The PDK used here is IHP SG13G2 with a modified .lib file: the timing, capacitance and power values were changed, while the .lef, .gds and wire RC files are unchanged. All results below are for the modified .lib, and differ from what the original PDK gives.

### src/rtl/ps2_scan_sequencer.sv
// ============================================================================
// Module   : ps2_scan_sequencer
// Brief    : PS/2 receive sequencer: frame FSM with timeout, E0/F0 prefix
//            folding and a first-word-fall-through key-event FIFO.
//            Optional build macro: PS2_PARITY_CHECK_EN (enforce odd parity).
// Revision : 1.0 - initial release
// ============================================================================
`default_nettype none

module ps2_scan_sequencer #(
    parameter int TIMEOUT_CYCLES = 5000,
    parameter int FIFO_DEPTH     = 4
) (
    input  logic       clk,
    input  logic       reset,
    input  logic       ps2_clk,
    input  logic       ps2_data,
    input  logic       ev_ready,
    output logic       ev_valid,
    output logic [7:0] ev_code,
    output logic       ev_break,
    output logic       ev_extended,
    output logic       frame_err,
    output logic       overflow
);

    localparam int c_PTR_W = $clog2(FIFO_DEPTH);
    localparam int c_CNT_W = c_PTR_W + 1;
    localparam int c_TO_W  = $clog2(TIMEOUT_CYCLES);

    localparam logic [c_CNT_W-1:0] c_FULL   = c_CNT_W'(FIFO_DEPTH);
    localparam logic [c_TO_W-1:0]  c_TO_MAX = c_TO_W'(TIMEOUT_CYCLES - 1);

    localparam logic [1:0] S_IDLE   = 2'd0;
    localparam logic [1:0] S_DATA   = 2'd1;
    localparam logic [1:0] S_PARITY = 2'd2;
    localparam logic [1:0] S_STOP   = 2'd3;

    logic [1:0]        r_state;
    logic              r_ps2_clk_q;
    logic [2:0]        r_bit_cnt;
    logic [c_TO_W-1:0] r_to_cnt;
    logic [7:0]        r_shreg;
    logic              r_parity;
    logic              r_byte_valid;
    logic [7:0]        r_byte_q;
    logic              r_frame_err;

    logic              w_fall;
    logic              w_parity_odd;
    logic              w_parity_ok;

    assign w_fall       = r_ps2_clk_q & ~ps2_clk;
    assign w_parity_odd = ^{r_shreg, r_parity};

`ifdef PS2_PARITY_CHECK_EN
    assign w_parity_ok = w_parity_odd;
`else
    // Parity is still captured, but only the stop bit qualifies the frame.
    assign w_parity_ok = w_parity_odd | 1'b1;
`endif

    always_ff @(posedge clk) begin
        if (reset) begin
            r_state      <= S_IDLE;
            r_ps2_clk_q  <= 1'b1;
            r_bit_cnt    <= '0;
            r_to_cnt     <= '0;
            r_shreg      <= '0;
            r_parity     <= 1'b0;
            r_byte_valid <= 1'b0;
            r_byte_q     <= '0;
            r_frame_err  <= 1'b0;
        end else begin
            r_ps2_clk_q  <= ps2_clk;
            r_byte_valid <= 1'b0;
            r_frame_err  <= 1'b0;

            if (w_fall || r_state == S_IDLE) begin
                r_to_cnt <= '0;
            end else begin
                r_to_cnt <= r_to_cnt + 1'b1;
            end

            if (!w_fall && r_state != S_IDLE && r_to_cnt == c_TO_MAX) begin
                // Abandon the partial frame; prefix flags live downstream and are untouched.
                r_state     <= S_IDLE;
                r_frame_err <= 1'b1;
            end else if (w_fall) begin
                case (r_state)
                    S_IDLE: begin
                        if (!ps2_data) begin
                            r_state   <= S_DATA;
                            r_bit_cnt <= '0;
                        end
                    end
                    S_DATA: begin
                        r_shreg   <= {ps2_data, r_shreg[7:1]};
                        r_bit_cnt <= r_bit_cnt + 1'b1;
                        if (r_bit_cnt == 3'd7) begin
                            r_state <= S_PARITY;
                        end
                    end
                    S_PARITY: begin
                        r_parity <= ps2_data;
                        r_state  <= S_STOP;
                    end
                    default: begin
                        if (ps2_data && w_parity_ok) begin
                            r_byte_valid <= 1'b1;
                            r_byte_q     <= r_shreg;
                        end else begin
                            r_frame_err <= 1'b1;
                        end
                        r_state <= S_IDLE;
                    end
                endcase
            end
        end
    end

    logic                r_ext_f;
    logic                r_brk_f;
    logic [9:0]          r_mem [FIFO_DEPTH];
    logic [c_PTR_W-1:0]  r_wr_ptr;
    logic [c_PTR_W-1:0]  r_rd_ptr;
    logic [c_CNT_W-1:0]  r_count;
    logic                r_overflow;

    logic                w_is_e0;
    logic                w_is_f0;
    logic                w_push;
    logic                w_pop;
    logic                w_full;
    logic                w_wr_en;
    logic [9:0]          w_head;

    assign w_is_e0 = (r_byte_q == 8'hE0);
    assign w_is_f0 = (r_byte_q == 8'hF0);
    assign w_push  = r_byte_valid & ~w_is_e0 & ~w_is_f0;
    assign w_pop   = ev_valid & ev_ready;
    assign w_full  = (r_count == c_FULL);
    // A pop in the same cycle frees the slot, so a full FIFO still accepts the push.
    assign w_wr_en = w_push & (~w_full | w_pop);

    always_ff @(posedge clk) begin
        if (reset) begin
            r_ext_f    <= 1'b0;
            r_brk_f    <= 1'b0;
            r_wr_ptr   <= '0;
            r_rd_ptr   <= '0;
            r_count    <= '0;
            r_overflow <= 1'b0;
        end else begin
            r_overflow <= w_push & w_full & ~w_pop;

            if (r_byte_valid) begin
                if (w_is_e0) begin
                    r_ext_f <= 1'b1;
                end else if (w_is_f0) begin
                    r_brk_f <= 1'b1;
                end else begin
                    r_ext_f <= 1'b0;
                    r_brk_f <= 1'b0;
                end
            end

            if (w_wr_en) begin
                r_wr_ptr <= r_wr_ptr + 1'b1;
            end
            if (w_pop) begin
                r_rd_ptr <= r_rd_ptr + 1'b1;
            end

            case ({w_wr_en, w_pop})
                2'b10:   r_count <= r_count + 1'b1;
                2'b01:   r_count <= r_count - 1'b1;
                default: r_count <= r_count;
            endcase
        end
    end

    always_ff @(posedge clk) begin
        if (w_wr_en) begin
            r_mem[r_wr_ptr] <= {r_byte_q, r_brk_f, r_ext_f};
        end
    end

    assign w_head      = r_mem[r_rd_ptr];
    assign ev_valid    = (r_count != '0);
    assign ev_code     = ev_valid ? w_head[9:2] : 8'h00;
    assign ev_break    = ev_valid & w_head[1];
    assign ev_extended = ev_valid & w_head[0];
    assign frame_err   = r_frame_err;
    assign overflow    = r_overflow;

endmodule

`default_nettype wire

### config.mk
export PLATFORM = ihp-sg13g2
export DESIGN_NAME = ps2_scan_sequencer
export DESIGN_NICKNAME = d
export VERILOG_FILES = /design/src/rtl/ps2_scan_sequencer.sv
export SDC_FILE = /design/constraint.sdc
export NUM_CORES = 1
export LEC_CHECK = 0
export BUFFER_PORTS_ARGS = -buffer_cell sg13g2_buf_4
export CAP_MARGIN = 25
export CORE_MARGIN = 25
export CORE_UTILIZATION = 55
export DETAILED_ROUTE_END_ITERATION = 10
export LIB_FILES = /design/modified/sg13g2_stdcell_typ_1p20V_25C.lib
export PLACE_DENSITY = 0.78
export SLEW_MARGIN = 20
export SYNTH_ARGS = -nofsm -noshare
export SYNTH_HDL_FRONTEND = slang
export SYNTH_SLANG_ARGS = --single-unit
### constraint.sdc
create_clock -name clk -period 3.3 [get_ports clk]
set_clock_uncertainty 0.1 [all_clocks]
set_input_delay 0.33 -clock clk [delete_from_list [all_inputs] [get_ports clk]]
set_output_delay 0.33 -clock clk [all_outputs]
set_load 0.05 [all_outputs]
### ihp-sg13g2_excerpts/config.mk
# Excerpt of ihp-sg13g2/config.mk
# The design's config.mk overrides what is set with ?=.
export DONT_USE_CELLS += \
sg13g2_lgcp_1 \
sg13g2_sighold \
sg13g2_slgcp_1 \
sg13g2_dfrbp_2
export IO_PLACER_V ?= Metal2
export IO_PLACER_H ?= Metal3
export CORE_MARGIN ?= 17.5
export PLACE_DENSITY ?= 0.65
export MIN_ROUTING_LAYER    ?= Metal2
export MAX_ROUTING_LAYER    ?= Metal5
### ihp-sg13g2_excerpts/tech.lef
# Excerpt of ihp-sg13g2/lef/sg13g2_tech.lef
LAYER Metal1
  TYPE ROUTING ;
  DIRECTION HORIZONTAL ;
  PITCH 0.42 ;
  WIDTH 0.16 ;
END Metal1
LAYER Metal2
  TYPE ROUTING ;
  DIRECTION VERTICAL ;
  PITCH 0.48 ;
  WIDTH 0.20 ;
END Metal2
LAYER Metal3
  TYPE ROUTING ;
  DIRECTION HORIZONTAL ;
  PITCH 0.42 ;
  WIDTH 0.20 ;
END Metal3
LAYER Metal4
  TYPE ROUTING ;
  DIRECTION VERTICAL ;
  PITCH 0.48 ;
  WIDTH 0.20 ;
END Metal4
LAYER Metal5
  TYPE ROUTING ;
  DIRECTION HORIZONTAL ;
  PITCH 0.42 ;
  WIDTH 0.20 ;
END Metal5
# Excerpt of ihp-sg13g2/lef/sg13g2_stdcell.lef
SITE CoreSite
  CLASS CORE ;
  SIZE 0.48 BY 3.78 ;
END CoreSite
### ihp-sg13g2_excerpts/setRC.tcl
# Excerpt of ihp-sg13g2/setRC.tcl
# Resistance in kohm and capacitance in pF, per um of wire. Final timing uses extracted values instead.
set_layer_rc -layer Metal2 -resistance 2.53519E-03 -capacitance 1.69121E-04
set_layer_rc -layer Metal3 -resistance 1.54329E-03 -capacitance 1.82832E-04
set_layer_rc -layer Metal4 -resistance 6.31424E-04 -capacitance 1.66454E-04
set_layer_rc -layer Metal5 -resistance 6.84051E-04 -capacitance 8.57431E-05
set_wire_rc -signal -resistance 2.07259E-03 -capacitance 1.73072E-04
set_wire_rc -clock -resistance 2.48603E-03 -capacitance 1.44812E-04
### ihp-sg13g2_excerpts/modified/cells.lib
/* Modified .lib (not the original IHP SG13G2 values) */
/* Excerpt of the modified library that the flow read. It holds, for a selection of cell families,
   the type with the most instances after synthesis (run 1). It also covers part of the worst setup
   path after layout (run 1). Some of that path's arcs have their delay table, with only the index
   points near the path's slews and loads. Of an arc's conditions, only those that set its delay on
   the path are kept. The other tables are samples, cut to their first index points. Other cells,
   attributes and tables are omitted. */
/* /design/modified/sg13g2_stdcell_typ_1p20V_25C.lib (modified) */
library (sg13g2_stdcell_typ_1p20V_25C) {
  delay_model : table_lookup;
  capacitive_load_unit (1,pf);
  leakage_power_unit : "1pW";
  time_unit : "1ns";
  voltage_unit : "1V";
  nom_voltage : 1.2;
  power_lut_template (POWER_7x7ds1) {
    variable_1 : input_transition_time;
    variable_2 : total_output_net_capacitance;
  }
  lu_table_template (TIMING_DELAY_7x7ds1) {
    variable_1 : input_net_transition;
    variable_2 : total_output_net_capacitance;
  }
  power_lut_template (passive_POWER_7x1ds1) {
    variable_1 : input_transition_time;
  }
  cell (sg13g2_a21oi_1) {
    area : 9.072;
    cell_leakage_power : 99.595;
    pin (Y) {
      direction : "output";
      function : "!((A1*A2)+B1)";
      timing () {
        related_pin : "A1";
        timing_sense : negative_unate;
        timing_type : combinational;
        cell_rise (TIMING_DELAY_7x7ds1) {
          index_1 ("0.0186, 0.0966");
          index_2 ("0.001, 0.0234");
          values ( \
            "0.0525394, 0.200147", \
            "0.0813655, 0.236501" \
          );
        }
      }
    }
    pin (A1) {
      direction : "input";
      capacitance : 0.002381;
    }
    pin (A2) {
      direction : "input";
      capacitance : 0.0024091;
    }
    pin (B1) {
      direction : "input";
      capacitance : 0.00227385;
    }
  }
  cell (sg13g2_and3_1) {
    area : 12.7008;
    cell_leakage_power : 126.129;
    pin (X) {
      direction : "output";
      function : "(A*B*C)";
      timing () {
        related_pin : "A";
        timing_sense : positive_unate;
        timing_type : combinational;
        cell_rise (TIMING_DELAY_7x7ds1) {
          index_1 ("0.0186, 0.0966");
          index_2 ("0.001, 0.0234");
          values ( \
            "0.105183, 0.193644", \
            "0.142389, 0.231447" \
          );
        }
      }
    }
    pin (A) {
      direction : "input";
      capacitance : 0.00220608;
    }
    pin (B) {
      direction : "input";
      capacitance : 0.00218754;
    }
    pin (C) {
      direction : "input";
      capacitance : 0.00219456;
    }
  }
  cell (sg13g2_buf_1) {
    area : 7.2576;
    cell_leakage_power : 76.1187;
    pin (X) {
      direction : "output";
      function : "A";
      timing () {
        related_pin : "A";
        timing_sense : positive_unate;
        timing_type : combinational;
        cell_rise (TIMING_DELAY_7x7ds1) {
          index_1 ("0.0966, 0.174");
          index_2 ("0.039, 0.0648, 0.108, 0.18");
          values ( \
            "0.225664, 0.309687, 0.450478, 0.684656", \
            "0.250781, 0.334946, 0.475549, 0.710081" \
          );
        }
      }
    }
    pin (A) {
      direction : "input";
      capacitance : 0.00185598;
    }
  }
  cell (sg13g2_buf_4) {
    area : 14.5152;
    pin (X) {
      direction : "output";
      function : "A";
      timing () {
        related_pin : "A";
        timing_sense : positive_unate;
        timing_type : combinational;
        cell_fall (TIMING_DELAY_7x7ds1) {
          index_1 ("0.0186, 0.0966, 0.174");
          index_2 ("0.001, 0.0936, 0.156");
          values ( \
            "0.0730602, 0.148176, 0.189609", \
            "0.116819, 0.193114, 0.234731", \
            "0.145694, 0.224431, 0.26601" \
          );
        }
      }
    }
    pin (A) {
      direction : "input";
      capacitance : 0.00303576;
    }
  }
  cell (sg13g2_dfrbpq_1) {
    area : 48.9888;
    cell_leakage_power : 423.728;
    pin (Q) {
      direction : "output";
      function : "IQ";
      timing () {
        related_pin : "CLK";
        timing_sense : non_unate;
        timing_type : rising_edge;
        cell_rise (TIMING_DELAY_7x7ds1) {
          index_1 ("0.0186, 0.0966");
          index_2 ("0.0234, 0.039, 0.0648");
          values ( \
            "0.206047, 0.246331, 0.31317", \
            "0.241523, 0.281915, 0.348421" \
          );
        }
      }
    }
    pin (CLK) {
      direction : "input";
      capacitance : 0.00324053;
      internal_power () {
        rise_power (passive_POWER_7x1ds1) {
          index_1 ("0.0186, 0.0966, 0.174");
          values ( \
            "0.00695948, 0.00671611, 0.00673275" \
          );
        }
      }
    }
    pin (D) {
      direction : "input";
      capacitance : 0.00166096;
    }
    pin (RESET_B) {
      direction : "input";
      capacitance : 0.00595139;
    }
    ff (IQ,IQN) {
      clear : "RESET_B'";
      clocked_on : "CLK";
      next_state : "D";
    }
  }
  cell (sg13g2_inv_1) {
    area : 5.4432;
    cell_leakage_power : 35.2818;
    pin (Y) {
      direction : "output";
      function : "!(A)";
      timing () {
        related_pin : "A";
        timing_sense : negative_unate;
        timing_type : combinational;
        cell_rise (TIMING_DELAY_7x7ds1) {
          index_1 ("0.0186, 0.0966");
          index_2 ("0.001, 0.0234, 0.039");
          values ( \
            "0.0133671, 0.055183, 0.0832891", \
            "0.0258917, 0.0827964, 0.112022" \
          );
        }
      }
    }
    pin (A) {
      direction : "input";
      capacitance : 0.0031542;
    }
  }
  cell (sg13g2_mux2_1) {
    area : 18.144;
    cell_leakage_power : 150.267;
    pin (X) {
      direction : "output";
      function : "(!S*A0)+(S*A1)";
      internal_power () {
        related_pin : "S";
        rise_power (POWER_7x7ds1) {
          index_1 ("0.0186, 0.0966");
          index_2 ("0.001, 0.0234, 0.039");
          values ( \
            "0.00644451, 0.00671473, 0.00673426", \
            "0.00637966, 0.00663618, 0.00667764" \
          );
        }
      }
    }
    pin (A0) {
      direction : "input";
      capacitance : 0.00255811;
    }
    pin (A1) {
      direction : "input";
      capacitance : 0.00265384;
    }
    pin (S) {
      direction : "input";
      capacitance : 0.00464629;
    }
  }
  cell (sg13g2_mux4_1) {
    area : 38.1024;
    pin (X) {
      direction : "output";
      function : "(A0*(!S0*!S1))+(A1*(S0*!S1))+(A2*(!S0*S1))+(A3*(S0*S1))";
      timing () {
        related_pin : "S0";
        timing_sense : negative_unate;
        timing_type : combinational;
        when : "(A2 * !A3 * S1)";
        cell_fall (TIMING_DELAY_7x7ds1) {
          index_1 ("0.3294, 0.6408");
          index_2 ("0.001, 0.0234");
          values ( \
            "0.350281, 0.445299", \
            "0.415795, 0.51113" \
          );
        }
      }
    }
    pin (A0) {
      direction : "input";
      capacitance : 0.00255981;
    }
    pin (A1) {
      direction : "input";
      capacitance : 0.00253896;
    }
    pin (A2) {
      direction : "input";
      capacitance : 0.00255857;
    }
    pin (A3) {
      direction : "input";
      capacitance : 0.00261539;
    }
    pin (S0) {
      direction : "input";
      capacitance : 0.00758888;
    }
    pin (S1) {
      direction : "input";
      capacitance : 0.00461661;
    }
  }
  cell (sg13g2_nand2_1) {
    area : 7.2576;
    cell_leakage_power : 72.3086;
    pin (Y) {
      direction : "output";
      function : "!(A*B)";
      timing () {
        related_pin : "A";
        timing_sense : negative_unate;
        timing_type : combinational;
        cell_rise (TIMING_DELAY_7x7ds1) {
          index_1 ("0.0186, 0.0966");
          index_2 ("0.001, 0.0234");
          values ( \
            "0.0224908, 0.0859917", \
            "0.0432685, 0.128218" \
          );
        }
      }
      internal_power () {
        related_pin : "B";
        rise_power (POWER_7x7ds1) {
          index_1 ("0.0186, 0.0966");
          index_2 ("0.001, 0.0234");
          values ( \
            "0.00197569, 0.00212513", \
            "0.00182118, 0.00198725" \
          );
        }
      }
    }
    pin (A) {
      direction : "input";
      capacitance : 0.00245304;
    }
    pin (B) {
      direction : "input";
      capacitance : 0.0025314;
    }
  }
  cell (sg13g2_nor2_1) {
    area : 7.2576;
    cell_leakage_power : 59.7049;
    pin (Y) {
      direction : "output";
      function : "!(A+B)";
    }
    pin (A) {
      direction : "input";
      capacitance : 0.00279743;
    }
    pin (B) {
      direction : "input";
      capacitance : 0.00268554;
    }
  }
  cell (sg13g2_nor2b_1) {
    area : 9.072;
    pin (Y) {
      direction : "output";
      function : "!(A+!B_N)";
      timing () {
        related_pin : "B_N";
        timing_sense : positive_unate;
        timing_type : combinational;
        cell_fall (TIMING_DELAY_7x7ds1) {
          index_1 ("0.0186, 0.0966");
          index_2 ("0.001, 0.0234, 0.039");
          values ( \
            "0.0436072, 0.0835601, 0.109457", \
            "0.0683196, 0.109146, 0.135101" \
          );
        }
      }
    }
    pin (A) {
      direction : "input";
      capacitance : 0.0026896;
    }
    pin (B_N) {
      direction : "input";
      capacitance : 0.00208466;
    }
  }
  cell (sg13g2_o21ai_1) {
    area : 9.072;
    cell_leakage_power : 93.7136;
    pin (Y) {
      direction : "output";
      function : "!((A1+A2)*B1)";
      timing () {
        related_pin : "A1";
        timing_sense : negative_unate;
        timing_type : combinational;
        cell_rise (TIMING_DELAY_7x7ds1) {
          index_1 ("0.0186, 0.0966, 0.174");
          index_2 ("0.001, 0.0234, 0.039");
          values ( \
            "0.0675099, 0.225863, 0.334294", \
            "0.0963018, 0.258592, 0.367309", \
            "0.115023, 0.286603, 0.395717" \
          );
        }
      }
    }
    pin (A1) {
      direction : "input";
      capacitance : 0.0032704;
    }
    pin (A2) {
      direction : "input";
      capacitance : 0.00324038;
    }
    pin (B1) {
      direction : "input";
      capacitance : 0.00311334;
    }
  }
  cell (sg13g2_or2_1) {
    area : 9.072;
    cell_leakage_power : 65.4901;
    pin (X) {
      direction : "output";
      function : "(A+B)";
      timing () {
        related_pin : "A";
        timing_sense : positive_unate;
        timing_type : combinational;
        cell_rise (TIMING_DELAY_7x7ds1) {
          index_1 ("0.0186, 0.0966");
          index_2 ("0.001, 0.0234, 0.039");
          values ( \
            "0.045657, 0.0990962, 0.134277", \
            "0.0757596, 0.129623, 0.164846" \
          );
        }
      }
    }
    pin (A) {
      direction : "input";
      capacitance : 0.0021725;
    }
    pin (B) {
      direction : "input";
      capacitance : 0.00202147;
    }
  }
  cell (sg13g2_tiehi) {
    area : 7.2576;
    cell_leakage_power : 27.2911;
    pin (L_HI) {
      direction : "output";
      function : "1";
    }
  }
  cell (sg13g2_xor2_1) {
    area : 14.5152;
    cell_leakage_power : 116.435;
    pin (X) {
      direction : "output";
      function : "(A^B)";
      timing () {
        related_pin : "A";
        timing_sense : non_unate;
        timing_type : combinational;
        cell_rise (TIMING_DELAY_7x7ds1) {
          index_1 ("0.0186, 0.0966, 0.174");
          index_2 ("0.001, 0.0234, 0.039");
          values ( \
            "0.0434574, 0.141094, 0.207964", \
            "0.0646313, 0.165588, 0.232676", \
            "0.077589, 0.186206, 0.253856" \
          );
        }
      }
    }
    pin (A) {
      direction : "input";
      capacitance : 0.00608999;
    }
    pin (B) {
      direction : "input";
      capacitance : 0.00544375;
    }
  }
}
Results with the modified .lib:
* Use of the excerpt's cells after synthesis (run 1) *
instances and area
  library cell                   count  area of all instances (um2)
  dfrbpq_1                       89     4360.0
  nand2_1                        37     268.5
  mux2_1                         36     653.2
  nor2_1                         36     261.3
  a21oi_1                        27     244.9
  nor2b_1                        12     108.9
  inv_1                          12     65.3
  mux4_1                         10     381.0
  xor2_1                         10     145.2
  buf_1                          8      58.1
  o21ai_1                        7      63.5
  buf_4                          4      58.1
  and3_1                         4      50.8
  or2_1                          3      27.2
  tiehi                          1      7.3
  types not in the excerpt (16)  71     778.3
  total                          367    7531.5

* Cell delays on the worst setup path of the routed design (run 1) *
Loads are pin plus wire capacitance. Wire resistance can move a delay away from a plain table lookup.

launch
  path kind = register -> output
  clock arrival at the launching flip-flop = 0.3686 ns

arc by arc
  library cell  timing arc  transitions   input wire delay (ns)  slew at the input (ns)  fanout  load (pF)  arc delay (ns)  output arrival (ns)
  dfrbpq_1      CLK to Q    rise to rise  0.0000                 0.0410                  4       0.0377     0.2530          0.6215
  buf_1         A to X      rise to rise  0.0005                 0.1470                  7       0.0791     0.3712          0.9933
  mux4_1        S0 to X     rise to fall  0.0024                 0.3803                  1       0.0054     0.3795          1.3752
  nor2b_1       B_N to Y    fall to fall  0.0001                 0.0608                  1       0.0037     0.0618          1.4370
  buf_4         A to X      fall to fall  0.0000                 0.0329                  1       0.0532     0.1229          1.5600

end of the path
  data arrival time = 1.5609 ns
  data required time = 2.8700 ns
  slack = 1.3091 ns

Results with the modified .lib:
==> run_results.csv, run 1 <==
group,metric,value,unit
yosys,synth_ff_type,"dfrbpq_1",
hold_path,min_path_cells,2,
timing,fmax,502,MHz
finish,antenna_cells,0,
global_route,antenna_found_initial,0,
clock_tree,ctsResizeCount,0,
power_and_ir_drop,max-vdd-ir-drop,0.00198,V
yosys,yosys_warnings,1,
placed_design,portBuffers,17,
finish,nNetsFinal,495,
finish,utilization,66.7,%
floorplanning,die_h,167,um
clock_tree,cts_buffers,17,
setup_path,worstSetupEndpointType,"primary output",
floorplanning,ios,18,
routing,dr.pass1.iters,4,
routing,wl,10400,um
timing,tightest_slew,393,ps
yosys,synth_most_common_cell,"dfrbpq_1",
hold_path,holdCritPathClass,"in -> reg",
clock_tree,cts_setup_buffers,0,
hold_path,hold_path_end,"r_ps2_clk_q",
setup_path,worstSetupPathType,"reg -> out",
timing,setup_viol,0,
yosys,synth.distinct_cells,31,
clock_tree,path_clk_slew,40,ps
run_status,violations,"max-fanout violations",
hold_path,min_from,"ps2_clk",
setup_path,r2r_end,"r_mem[2][9]",
global_route,grt_first_pass_wirelength,17400,um
clock_tree,insertion_delay,370,ps
finish,area_growth,16.7,%
timing,fin_setup_tns,0,ps
yosys,synth.area.top_cells,"dfrbpq_1 58%, mux2_1 8.7%, mux4_1 5.1%, nand2_1 3.6%, nor2_1 3.5%",
timing,period_minus_slack,1990,ps
floorplanning,dieArea,27900,um^2
routing,wl_metal2,5870,um
routing,drtIter0Drc,109,
yosys,synth_xor_area_share,2.89,%
timing,drv_fanout,1,
placed_design,dpl.hpwl,7860,um
global_route,grt_remaining_overflow,0,
run,drv_cap,0,
setup_path,worstPathMaxFanout,7,
setup_path,max_stage_delay,380,ps
routing,ant_nets,0,
yosys,syn_area,7530,um^2
timing,maxSlewHeadroom,84.3,%
timing,slew_viol_final,0,
yosys,syn_area_per_cell,20.5,um^2
clock_tree,clock_path_buffers,2,
finish,post_route_cells_drive_above_1_share,8.08,%
yosys,ys_seq_elements,89,
finish,nFillCells,616,
setup_path,cp_cell_sequence,"buf_1, mux4_1, nor2b_1, buf_4",
yosys,synthMuxAreaShare,14.8,%
routing,vias,2727,
placed_design,gp_congestion,0.463,
yosys,synthSimpleGateAreaFrac,16.0,%
floorplanning,rows,30,
yosys,synth_top_area_share,57.9,%
setup_path,cp.arrival,1560,ps
yosys,synthCells,367,
run_status,status,"finished, violations left",
timing,timing.final.crit_share,60.3,%
setup_path,crit_slowest_cell,"mux4_1",
yosys,ys_seq_area_share,57.9,%
global_route,grt_max_degree,17,
power_and_ir_drop,leakage,177,nW
clock_tree,cts_root_buf,"buf_4",
timing,hold_viol_final,0,
routing,dr_wl_metal4,191,um
yosys,synth_comb_area_leader,"simple AND/OR/NAND/NOR gates",
routing,wl_metal3,4300,um
global_route,grt_pass1_vias,2798,
floorplanning,core-area,13200,um^2
routing,drcViolationCount,0,
power_and_ir_drop,p_total,1.61,mW
yosys,synth_compound_area_share,4.89,%
yosys,yosys.area.top_type,"dfrbpq_1",
power_and_ir_drop,p_per_area,183,nW/um^2
global_route,grt_usage,5.38,%
routing,via_per_inst,5.51,
setup_path,worstSetupStartpointType,"register",
routing,routedWlPerCell,20.9,um
setup_path,worst-r2r-setup-slack,1610,ps
yosys,synth_top_cells_by_count,"89 x dfrbpq_1, 37 x nand2_1, 36 x mux2_1, 36 x nor2_1, 27 x a21oi_1",
clock_tree,cts_sinks,89,
setup_path,reg2reg_depth,6,
clock_tree,cts_htree_levels,4,
floorplanning,initial_utilization,57.2,%
setup_path,reg2reg_from,"r_byte_q[5]",
clock_tree,cts_tree,"done",
setup_path,worstPathRequired,2870,ps
floorplanning,die_w,167,um
clock_tree,hold_buffers,0,
floorplanning,num_tap_cells,0,
timing,rsz0062_at_grt,"no",
[placed cells by master (no fill, tap or decap), types with 3 or more instances in the layout]
cell type | synthesis | final
a21oi_1 | 27 | 27
a22oi_1 | 3 | 3
and2_1 | 4 | 4
and3_1 | 4 | 4
buf_1 | 8 | 17
buf_4 | 4 | 18
buf_8 | 1 | 16
dfrbpq_1 | 89 | 89
inv_1 | 12 | 19
mux2_1 | 36 | 36
mux2_2 | 4 | 4
mux4_1 | 10 | 10
nand2_1 | 37 | 37
nand2b_1 | 13 | 13
nand3_1 | 7 | 7
nand4_1 | 6 | 6
nor2_1 | 36 | 36
nor2b_1 | 12 | 12
nor3_1 | 12 | 12
nor4_1 | 5 | 5
o21ai_1 | 7 | 7
or2_1 | 3 | 3
tiehi | 1 | 89
xnor2_1 | 5 | 5
xor2_1 | 10 | 10
[layer usage]
layer   track usage (%)  part of all wire (%)  up-vias
Metal1                -                     -     1508
Metal2             14.2                    57     1182
Metal3             8.03                    42       37
Metal4                0                   1.8        0
Metal5                0                     0        -
[registers in the layout, indices dropped and copies added, names as in the netlist, named ones only]
register	count
r_rd_ptr	2
r_brk_f	1
frame_err	1
r_ps2_clk_q	1
r_byte_q	8
r_ext_f	1
r_to_cnt	13
overflow	1
r_wr_ptr	2
r_count	3
r_byte_valid	1
r_state	2
r_shreg	8
r_bit_cnt	3
r_mem	40
[worst max-delay path: cells and delay by family, from the launching register on]
family	cells	cell delay, ps
muxes	1	380
buffers and inverters	2	490
DFF	1	250
and+or+nand+nor	1	60
[cell type report]
cell class,count,area (um^2),share of cell area (%)
Clock buffer,17,392,4.46
Clock inverter,7,38.1,0.433
Inverter,12,65.3,0.743
Multi-Input combinational cell,246,2900,33.0
Sequential cell,89,4360,49.6
Tie cell,89,646,7.35
Timing Repair Buffer,35,386,4.40
[power by group]
group / internal, mW / switching (mW)
clock: 0.379 / 0.279
sequential: 0.918 / 0.00147
combinational: 0.00708 / 0.0245
total: 1.30 / 0.305
[how the worst max path moves through the flow]
stage	startpoint	to	slack (ps)	cells after the start
2_1_floorplan	register	ev_break	2000	3
3_3_place_gp	ev_ready	r_mem[3][8]	1570	7
3_5_place_dp	ev_ready	r_mem[3][8]	1510	7
4_1_cts	register	ev_code[1]	1270	4
5_1_grt	register	ev_code[1]	1180	4
6_report	register	ev_code[1]	1310	4
[through the flow]
step                      hold slack, ps  area, um^2  worst slack (ps)  std cells
after floorplan                      136        8170              2000        455
after global placement               154        8350              1570        470
after detailed placement             160        8350              1510        470
after CTS                           15.2        8780              1270        494
after global routing                8.86        8790              1180        495
final                               42.4        8790              1310        495
[logic make-up (layout without fill, tap and decap cells)]
| family | after synthesis | in the layout |
|---|---|---|
| multiplexers | 50 | 50 |
| other | 1 | 89 |
| flip-flops | 89 | 89 |
| AO/OA/AOI/OAI | 39 | 39 |
| buffers and inverters | 31 | 71 |
| AND/OR/NAND/NOR | 142 | 142 |
| XOR/XNOR | 15 | 15 |
No activity file was read; power rests on OpenSTA's default activity.
==> run 2: changes to the inputs <==
--- a/config.mk
+++ b/config.mk
@@ -8,10 +8,10 @@
 export BUFFER_PORTS_ARGS = -buffer_cell sg13g2_buf_4
 export CAP_MARGIN = 25
 export CORE_MARGIN = 25
-export CORE_UTILIZATION = 55
+export CORE_UTILIZATION = 54
 export DETAILED_ROUTE_END_ITERATION = 10
 export LIB_FILES = /design/modified/sg13g2_stdcell_typ_1p20V_25C.lib
-export PLACE_DENSITY = 0.78
+export PLACE_DENSITY = 0.8
 export SLEW_MARGIN = 20
 export SYNTH_ARGS = -nofsm -noshare
 export SYNTH_HDL_FRONTEND = slang
==> constraint.sdc (replaced) <==
create_clock -name clk -period 1.7 [get_ports clk]
set_clock_uncertainty 0.1 [all_clocks]
set_input_delay 0.17 -clock clk [delete_from_list [all_inputs] [get_ports clk]]
set_output_delay 0.17 -clock clk [all_outputs]
set_load 0.05 [all_outputs]
Results with the modified .lib:
==> run 2 against run 1 <==
Compared with the run above:
- the flow still finishes with violations (max-fanout violations)
- wire length is 4.9% higher
- total power up 95%
- sequential share of layout area fell by 0.50 points
- global-route usage increased by 0.17 points
- final area up 1.1%
- critical endpoint is now ev_extended
==> run_results.csv, run 2 (synthesis gave the netlist of run 1 again) <==
group,metric,value,unit
setup_path,worstPathRequired,1430,ps
finish,final_cells,502,
placed_design,dpl.hpwl,8190,um
global_route,grt_first_pass_wirelength,18200,um
floorplanning,die_h,168,um
setup_path,worstSetupStartpointType,"register",
setup_path,reg2reg_from,"r_byte_q[6]",
clock_tree,cts_htree_levels,4,
clock_tree,clock_path_buffers,2,
run,drv_cap,0,
hold_path,min_path_cells,1,
global_route,grt_util_metal3,8.17,%
routing,dr.pass1.iters,4,
timing,period_minus_slack,1580,ps
timing,rsz0062_at_grt,"no",
placed_design,pre_cts_slack,241,ps
routing,wl_metal2,6200,um
clock_tree,cts_buffers,17,
finish,final_cell_mix,"89 x tiehi, 88 x dfrbpq_1, 37 x nand2_1",
routing,wl,10900,um
timing,hold_viol_final,0,
timing,drv_fanout,1,
floorplanning,die_w,168,um
floorplanning,ios,18,
setup_path,worst-r2r-setup-slack,230,ps
floorplanning,dieArea,28300,um^2
timing,fmax,634,MHz
clock_tree,cts_root_buf,"buf_4",
finish,antenna_cells,0,
routing,ant_nets,0,
routing,dr_wl_metal4,172,um
power_and_ir_drop,p_total,3.13,mW
global_route,grt_use_metal2,14.7,%
global_route,busiest_layer,"Metal2",
placed_design,placed_cell_area,8380,um^2
hold_path,min_from,"r_to_cnt[0]",
finish,post_route_cells_drive_above_1_share,8.96,%
run_status,status,"finished, violations left",
routing,via_per_inst,5.57,
finish,largestRegisters,"r_mem (40), r_to_cnt (13)",
timing,timing.final.crit_share,92.8,%
setup_path,worstSetupPathType,"reg -> out",
run_status,violations,"max-fanout violations",
timing,whs,171,ps
global_route,antenna_found_initial,0,
timing,maxSlewHeadroom,88.4,%
placed_design,gp_congestion,0.478,
finish,utilization,66.6,%
power_and_ir_drop,leakage,180,nW
timing,fin_setup_tns,0,ps
clock_tree,insertion_delay,370,ps
timing,setup_ws,123,ps
clock_tree,path_clk_slew,50,ps
routing,drtIter0Drc,170,
power_and_ir_drop,max-vdd-ir-drop,0.00479,V
hold_path,hold_path_end,"r_to_cnt[0]",
setup_path,r2r_end,"r_mem[3][8]",
setup_path,reg2reg_depth,6,
timing,slew_viol_final,0,
timing,setup_viol,0,
finish,top_register,"r_mem",
finish,largest_register_ffs,40,
global_route,grt_remaining_overflow,0,
clock_tree,cts_tree,"done",
routing,routedWlPerCell,21.6,um
placed_design,portBuffers,17,
global_route,grt_pass1_vias,2928,
finish,area_growth,18.0,%
global_route,grt_util_metal4,0.0632,%
floorplanning,core-area,13300,um^2
setup_path,cp.arrival,1310,ps
power_and_ir_drop,p_per_area,352,nW/um^2
setup_path,worstSetupEndpointType,"primary output",
placed_design,dp.cells,474,
finish,nNetsFinal,502,
finish,fin_area,8890,um^2
routing,drcViolationCount,0,
clock_tree,cts_setup_buffers,0,
routing,wl_metal3,4490,um
clock_tree,cts_sinks,89,
finish,final_common_cell,"tiehi",
setup_path,worstPathMaxFanout,7,
floorplanning,num_tap_cells,0,
floorplanning,rows,30,
global_route,grt_usage,5.55,%
timing,tightest_slew,292,ps
hold_path,holdCritPathClass,"reg -> reg",
global_route,grt_max_degree,17,
floorplanning,initial_utilization,56.5,%
routing,vias,2796,
[run 2: changes by cell type in the layout (fill, tap and decap cells not counted)]
cell	change
buf_2	+3
dlygate4sd3_1	+3
buf_1	+1
dfrbpq_1	-1
dfrbpq_2	+1
nor3_1	-1
nor3_2	+1
[run 2: timing repair]
action / in CTS / in global routing
endpoints found under the hold margin: 13 / 0
resized for setup: 3 / 1
hold buffers: 4 / 0
pin swaps: 0 / 0
endpoints found under the setup margin: 11 / 8
[run 2: final cells by class]
class,count,area (um^2)
fillers,625,4450
flip-flops and latches,89,4360
clock buffers,17,392
multi-input cells,246,2910
repair buffers,42,470
tie cells,89,646
inverters,12,65.3
clock inverters,7,38.1
[run 2: power by group]
part           internal [mW]  switching, mW
combinational         0.0171         0.0491
clock                  0.737          0.543
sequential              1.78        0.00292
total                   2.54          0.595
[run 2: layer usage]
metal / share of wire [%] / vias up
Metal1: - / 1524
Metal2: 57 / 1230
Metal3: 41 / 42
Metal4: 1.6 / 0
Metal5: 0 / -
[run 2: worst max-delay path: stages (launching register included)]
cell and delay (ps):
dfrbpq_2 270, buf_2 190, mux4_1 290, nor2b_1 60, buf_4 130
[run 2: worst max-delay path by stage]
stage	start	to	slack (ps)	depth (start not counted)
floorplan	r_byte_q[6]	r_mem[0][8]	500	6
global placement	r_byte_q[6]	r_mem[1][2]	280	6
detailed placement	r_byte_q[6]	r_mem[1][5]	240	6
CTS	r_count[1]	ev_code[6]	30	5
global route	r_count[1]	ev_code[6]	40	5
finish	register	ev_extended	120	4
==> run 3: changes to the inputs <==
--- a/config.mk
+++ b/config.mk
@@ -10,8 +10,9 @@
 export CORE_MARGIN = 25
 export CORE_UTILIZATION = 54
 export DETAILED_ROUTE_END_ITERATION = 10
+export HOLD_SLACK_MARGIN = 0.1
 export LIB_FILES = /design/modified/sg13g2_stdcell_typ_1p20V_25C.lib
-export PLACE_DENSITY = 0.8
+export PLACE_DENSITY = 0.83
 export SLEW_MARGIN = 20
 export SYNTH_ARGS = -nofsm -noshare
 export SYNTH_HDL_FRONTEND = slang
Results with the modified .lib:
==> run 3 against run 2 <==
Compared with the run above:
- the run still ends with max-fanout violations unresolved
- setup slack worse by 23 ps
- combinational power up 3.8%
- total power is 0.72% lower
- hold slack lost 2.4 ps
- count of clock-buffer cells in the layout is the same
- wire length fell by 3.9%
- flip-flop and latch count is the same
- critical path depth grew 2
- maximum frequency decreased by 1.5%
- cell count grew 0.80%
- largest cell class unchanged
- first-iteration DRC count rose by 4.1%
==> run_results.csv, run 3 (synthesis gave the netlist of run 1 again) <==
group,metric,value,unit
setup_path,crit_buf_inv,1,
setup_path,worstSetupStartpointType,"register",
timing,setup_viol,0,
setup_path,worstSetupPathType,"reg -> reg",
global_route,grt_usage,5.32,%
floorplanning,ios,18,
placed_design,portBuffers,17,
finish,antenna_cells,0,
clock_tree,path_clk_slew,40,ps
finish,top_register,"r_mem",
routing,routedWlPerCell,20.6,um
power_and_ir_drop,p_per_area,348,nW/um^2
finish,nFillCells,595,
timing,drv_fanout,1,
power_and_ir_drop,leakage,182,nW
clock_tree,clock_path_buffers,2,
setup_path,cp.arrival,1760,ps
finish,final_common_cell,"tiehi",
timing,fmax,625,MHz
clock_tree,cts_tree,"done",
routing,dr.pass1.iters,4,
timing,slew_viol_final,0,
global_route,grt_pass1_vias,2886,
finish,nNetsFinal,506,
setup_path,worstPathRequired,1860,ps
global_route,antenna_found_initial,0,
run,drv_cap,0,
run_status,status,"finished, violations left",
timing,period_minus_slack,1600,ps
global_route,busiest_layer,"Metal2",
timing,hold_viol_final,0,
setup_path,max_stage_delay,380,ps
placed_design,dpl.hpwl,8050,um
routing,drtIter0Drc,177,
global_route,grt_remaining_overflow,0,
floorplanning,num_tap_cells,0,
timing,rsz0062_at_grt,"no",
placed_design,gp_congestion,0.482,
clock_tree,cts_htree_levels,4,
setup_path,worstSetupEndpointType,"register",
floorplanning,core-area,13300,um^2
timing,maxSlewHeadroom,83.8,%
routing,via_per_inst,5.50,
finish,area_growth,18.7,%
power_and_ir_drop,p_total,3.11,mW
setup_path,crit_slowest_cell,"nand4_1",
timing,fin_setup_tns,0,ps
finish,largestRegisters,"r_mem (40), r_to_cnt (13)",
clock_tree,insertion_delay,370,ps
clock_tree,cts_sinks,89,
clock_tree,cts_buffers,17,
floorplanning,rows,30,
floorplanning,die_h,168,um
finish,post_route_cells_drive_above_1_share,9.49,%
hold_path,holdCritPathClass,"reg -> reg",
finish,final_cell_mix,"89 x tiehi, 88 x dfrbpq_1, 37 x nand2_1",
setup_path,cpLargestDelayFamily,"simple AND/OR/NAND/NOR gates",
run_status,violations,"max-fanout violations",
floorplanning,die_w,168,um
finish,regArea,4360,um^2
timing,tightest_slew,406,ps
setup_path,cp_cell_sequence,"and2_1, and4_2, nor2_2, nand4_1, buf_2, mux2_1",
global_route,grt_use_metal2,13.9,%
setup_path,worstPathMaxFanout,7,
global_route,grt_util_metal4,0,%
finish,multiInputGateArea,2910,um^2
floorplanning,dieArea,28300,um^2
routing,ant_nets,0,
routing,vias,2782,
finish,largest_register_ffs,40,
timing,timing.final.crit_share,94.1,%
routing,wl,10400,um
power_and_ir_drop,max-vdd-ir-drop,0.00398,V
global_route,grt_first_pass_wirelength,17600,um
global_route,grt_max_degree,17,
routing,drcViolationCount,0,
clock_tree,cts_root_buf,"buf_4",
floorplanning,initial_utilization,56.5,%
global_route,grt_util_metal3,8.04,%
==> run 3: worst paths after layout <==
| kind | slack, ps | cells after the start | from | to |
|---|---|---|---|---|
| worst min register to register | 170 | 1 | r_to_cnt[0] | r_to_cnt[0] |
| worst max register to register | 100 | 6 | r_byte_q[6] | r_mem[0][9] |
| worst min-delay path | 170 | 1 | r_to_cnt[0] | r_to_cnt[0] |
| worst max-delay path | 100 | 6 | r_byte_q[6] | r_mem[0][9] |
==> run 3: worst reg2reg max path: cells and delay by family, from the launching register on <==
kind	cells	stage delay, ps
DFF	1	210
and+or+nand+nor	4	740
buffers and inverters	1	250
muxes	1	180
==> run 3: where the power goes <==
group / internal (mW) / switching, mW
sequential: 1.78 / 0.00308
combinational: 0.0193 / 0.0494
clock: 0.736 / 0.518
total: 2.54 / 0.571
==> run 3: per-layer routing <==
layer   vias up  routed length [um]
Metal1     1531                   -
Metal2     1215                5980
Metal3       36                4260
Metal4        0                 190
Metal5        -                   0
==> run 3: metrics by stage <==
step	std cells	setup slack, ps	hold WS, ps	area [um^2]	util (%)
2_1_floorplan	455	499	136	8170	-
3_3_place_gp	475	199	150	8390	62.9
3_5_place_dp	475	79.0	155	8390	62.9
4_1_cts	505	34.6	166	8920	66.9
5_1_grt	506	1.68	197	8940	67.0
6_report	506	99.5	168	8940	67.0
==> run 3: area by class of cell <==
class,instances,share of cell area [%]
clock buffers,17,4.38
repair buffers,46,5.85
multi-input cells,246,32.6
flip-flops and latches,89,48.8
tie cells,89,7.23
clock inverters,7,0.426
inverters,12,0.731
==> run 3: timing repair <==
item | in CTS | in global routing
hold endpoints to repair | 26 | 0
gates resized for setup | 1 | 2
setup buffers | 0 | 1
pin swaps | 0 | 1
hold buffers | 6 | 0
setup endpoints to repair | 1 | 14
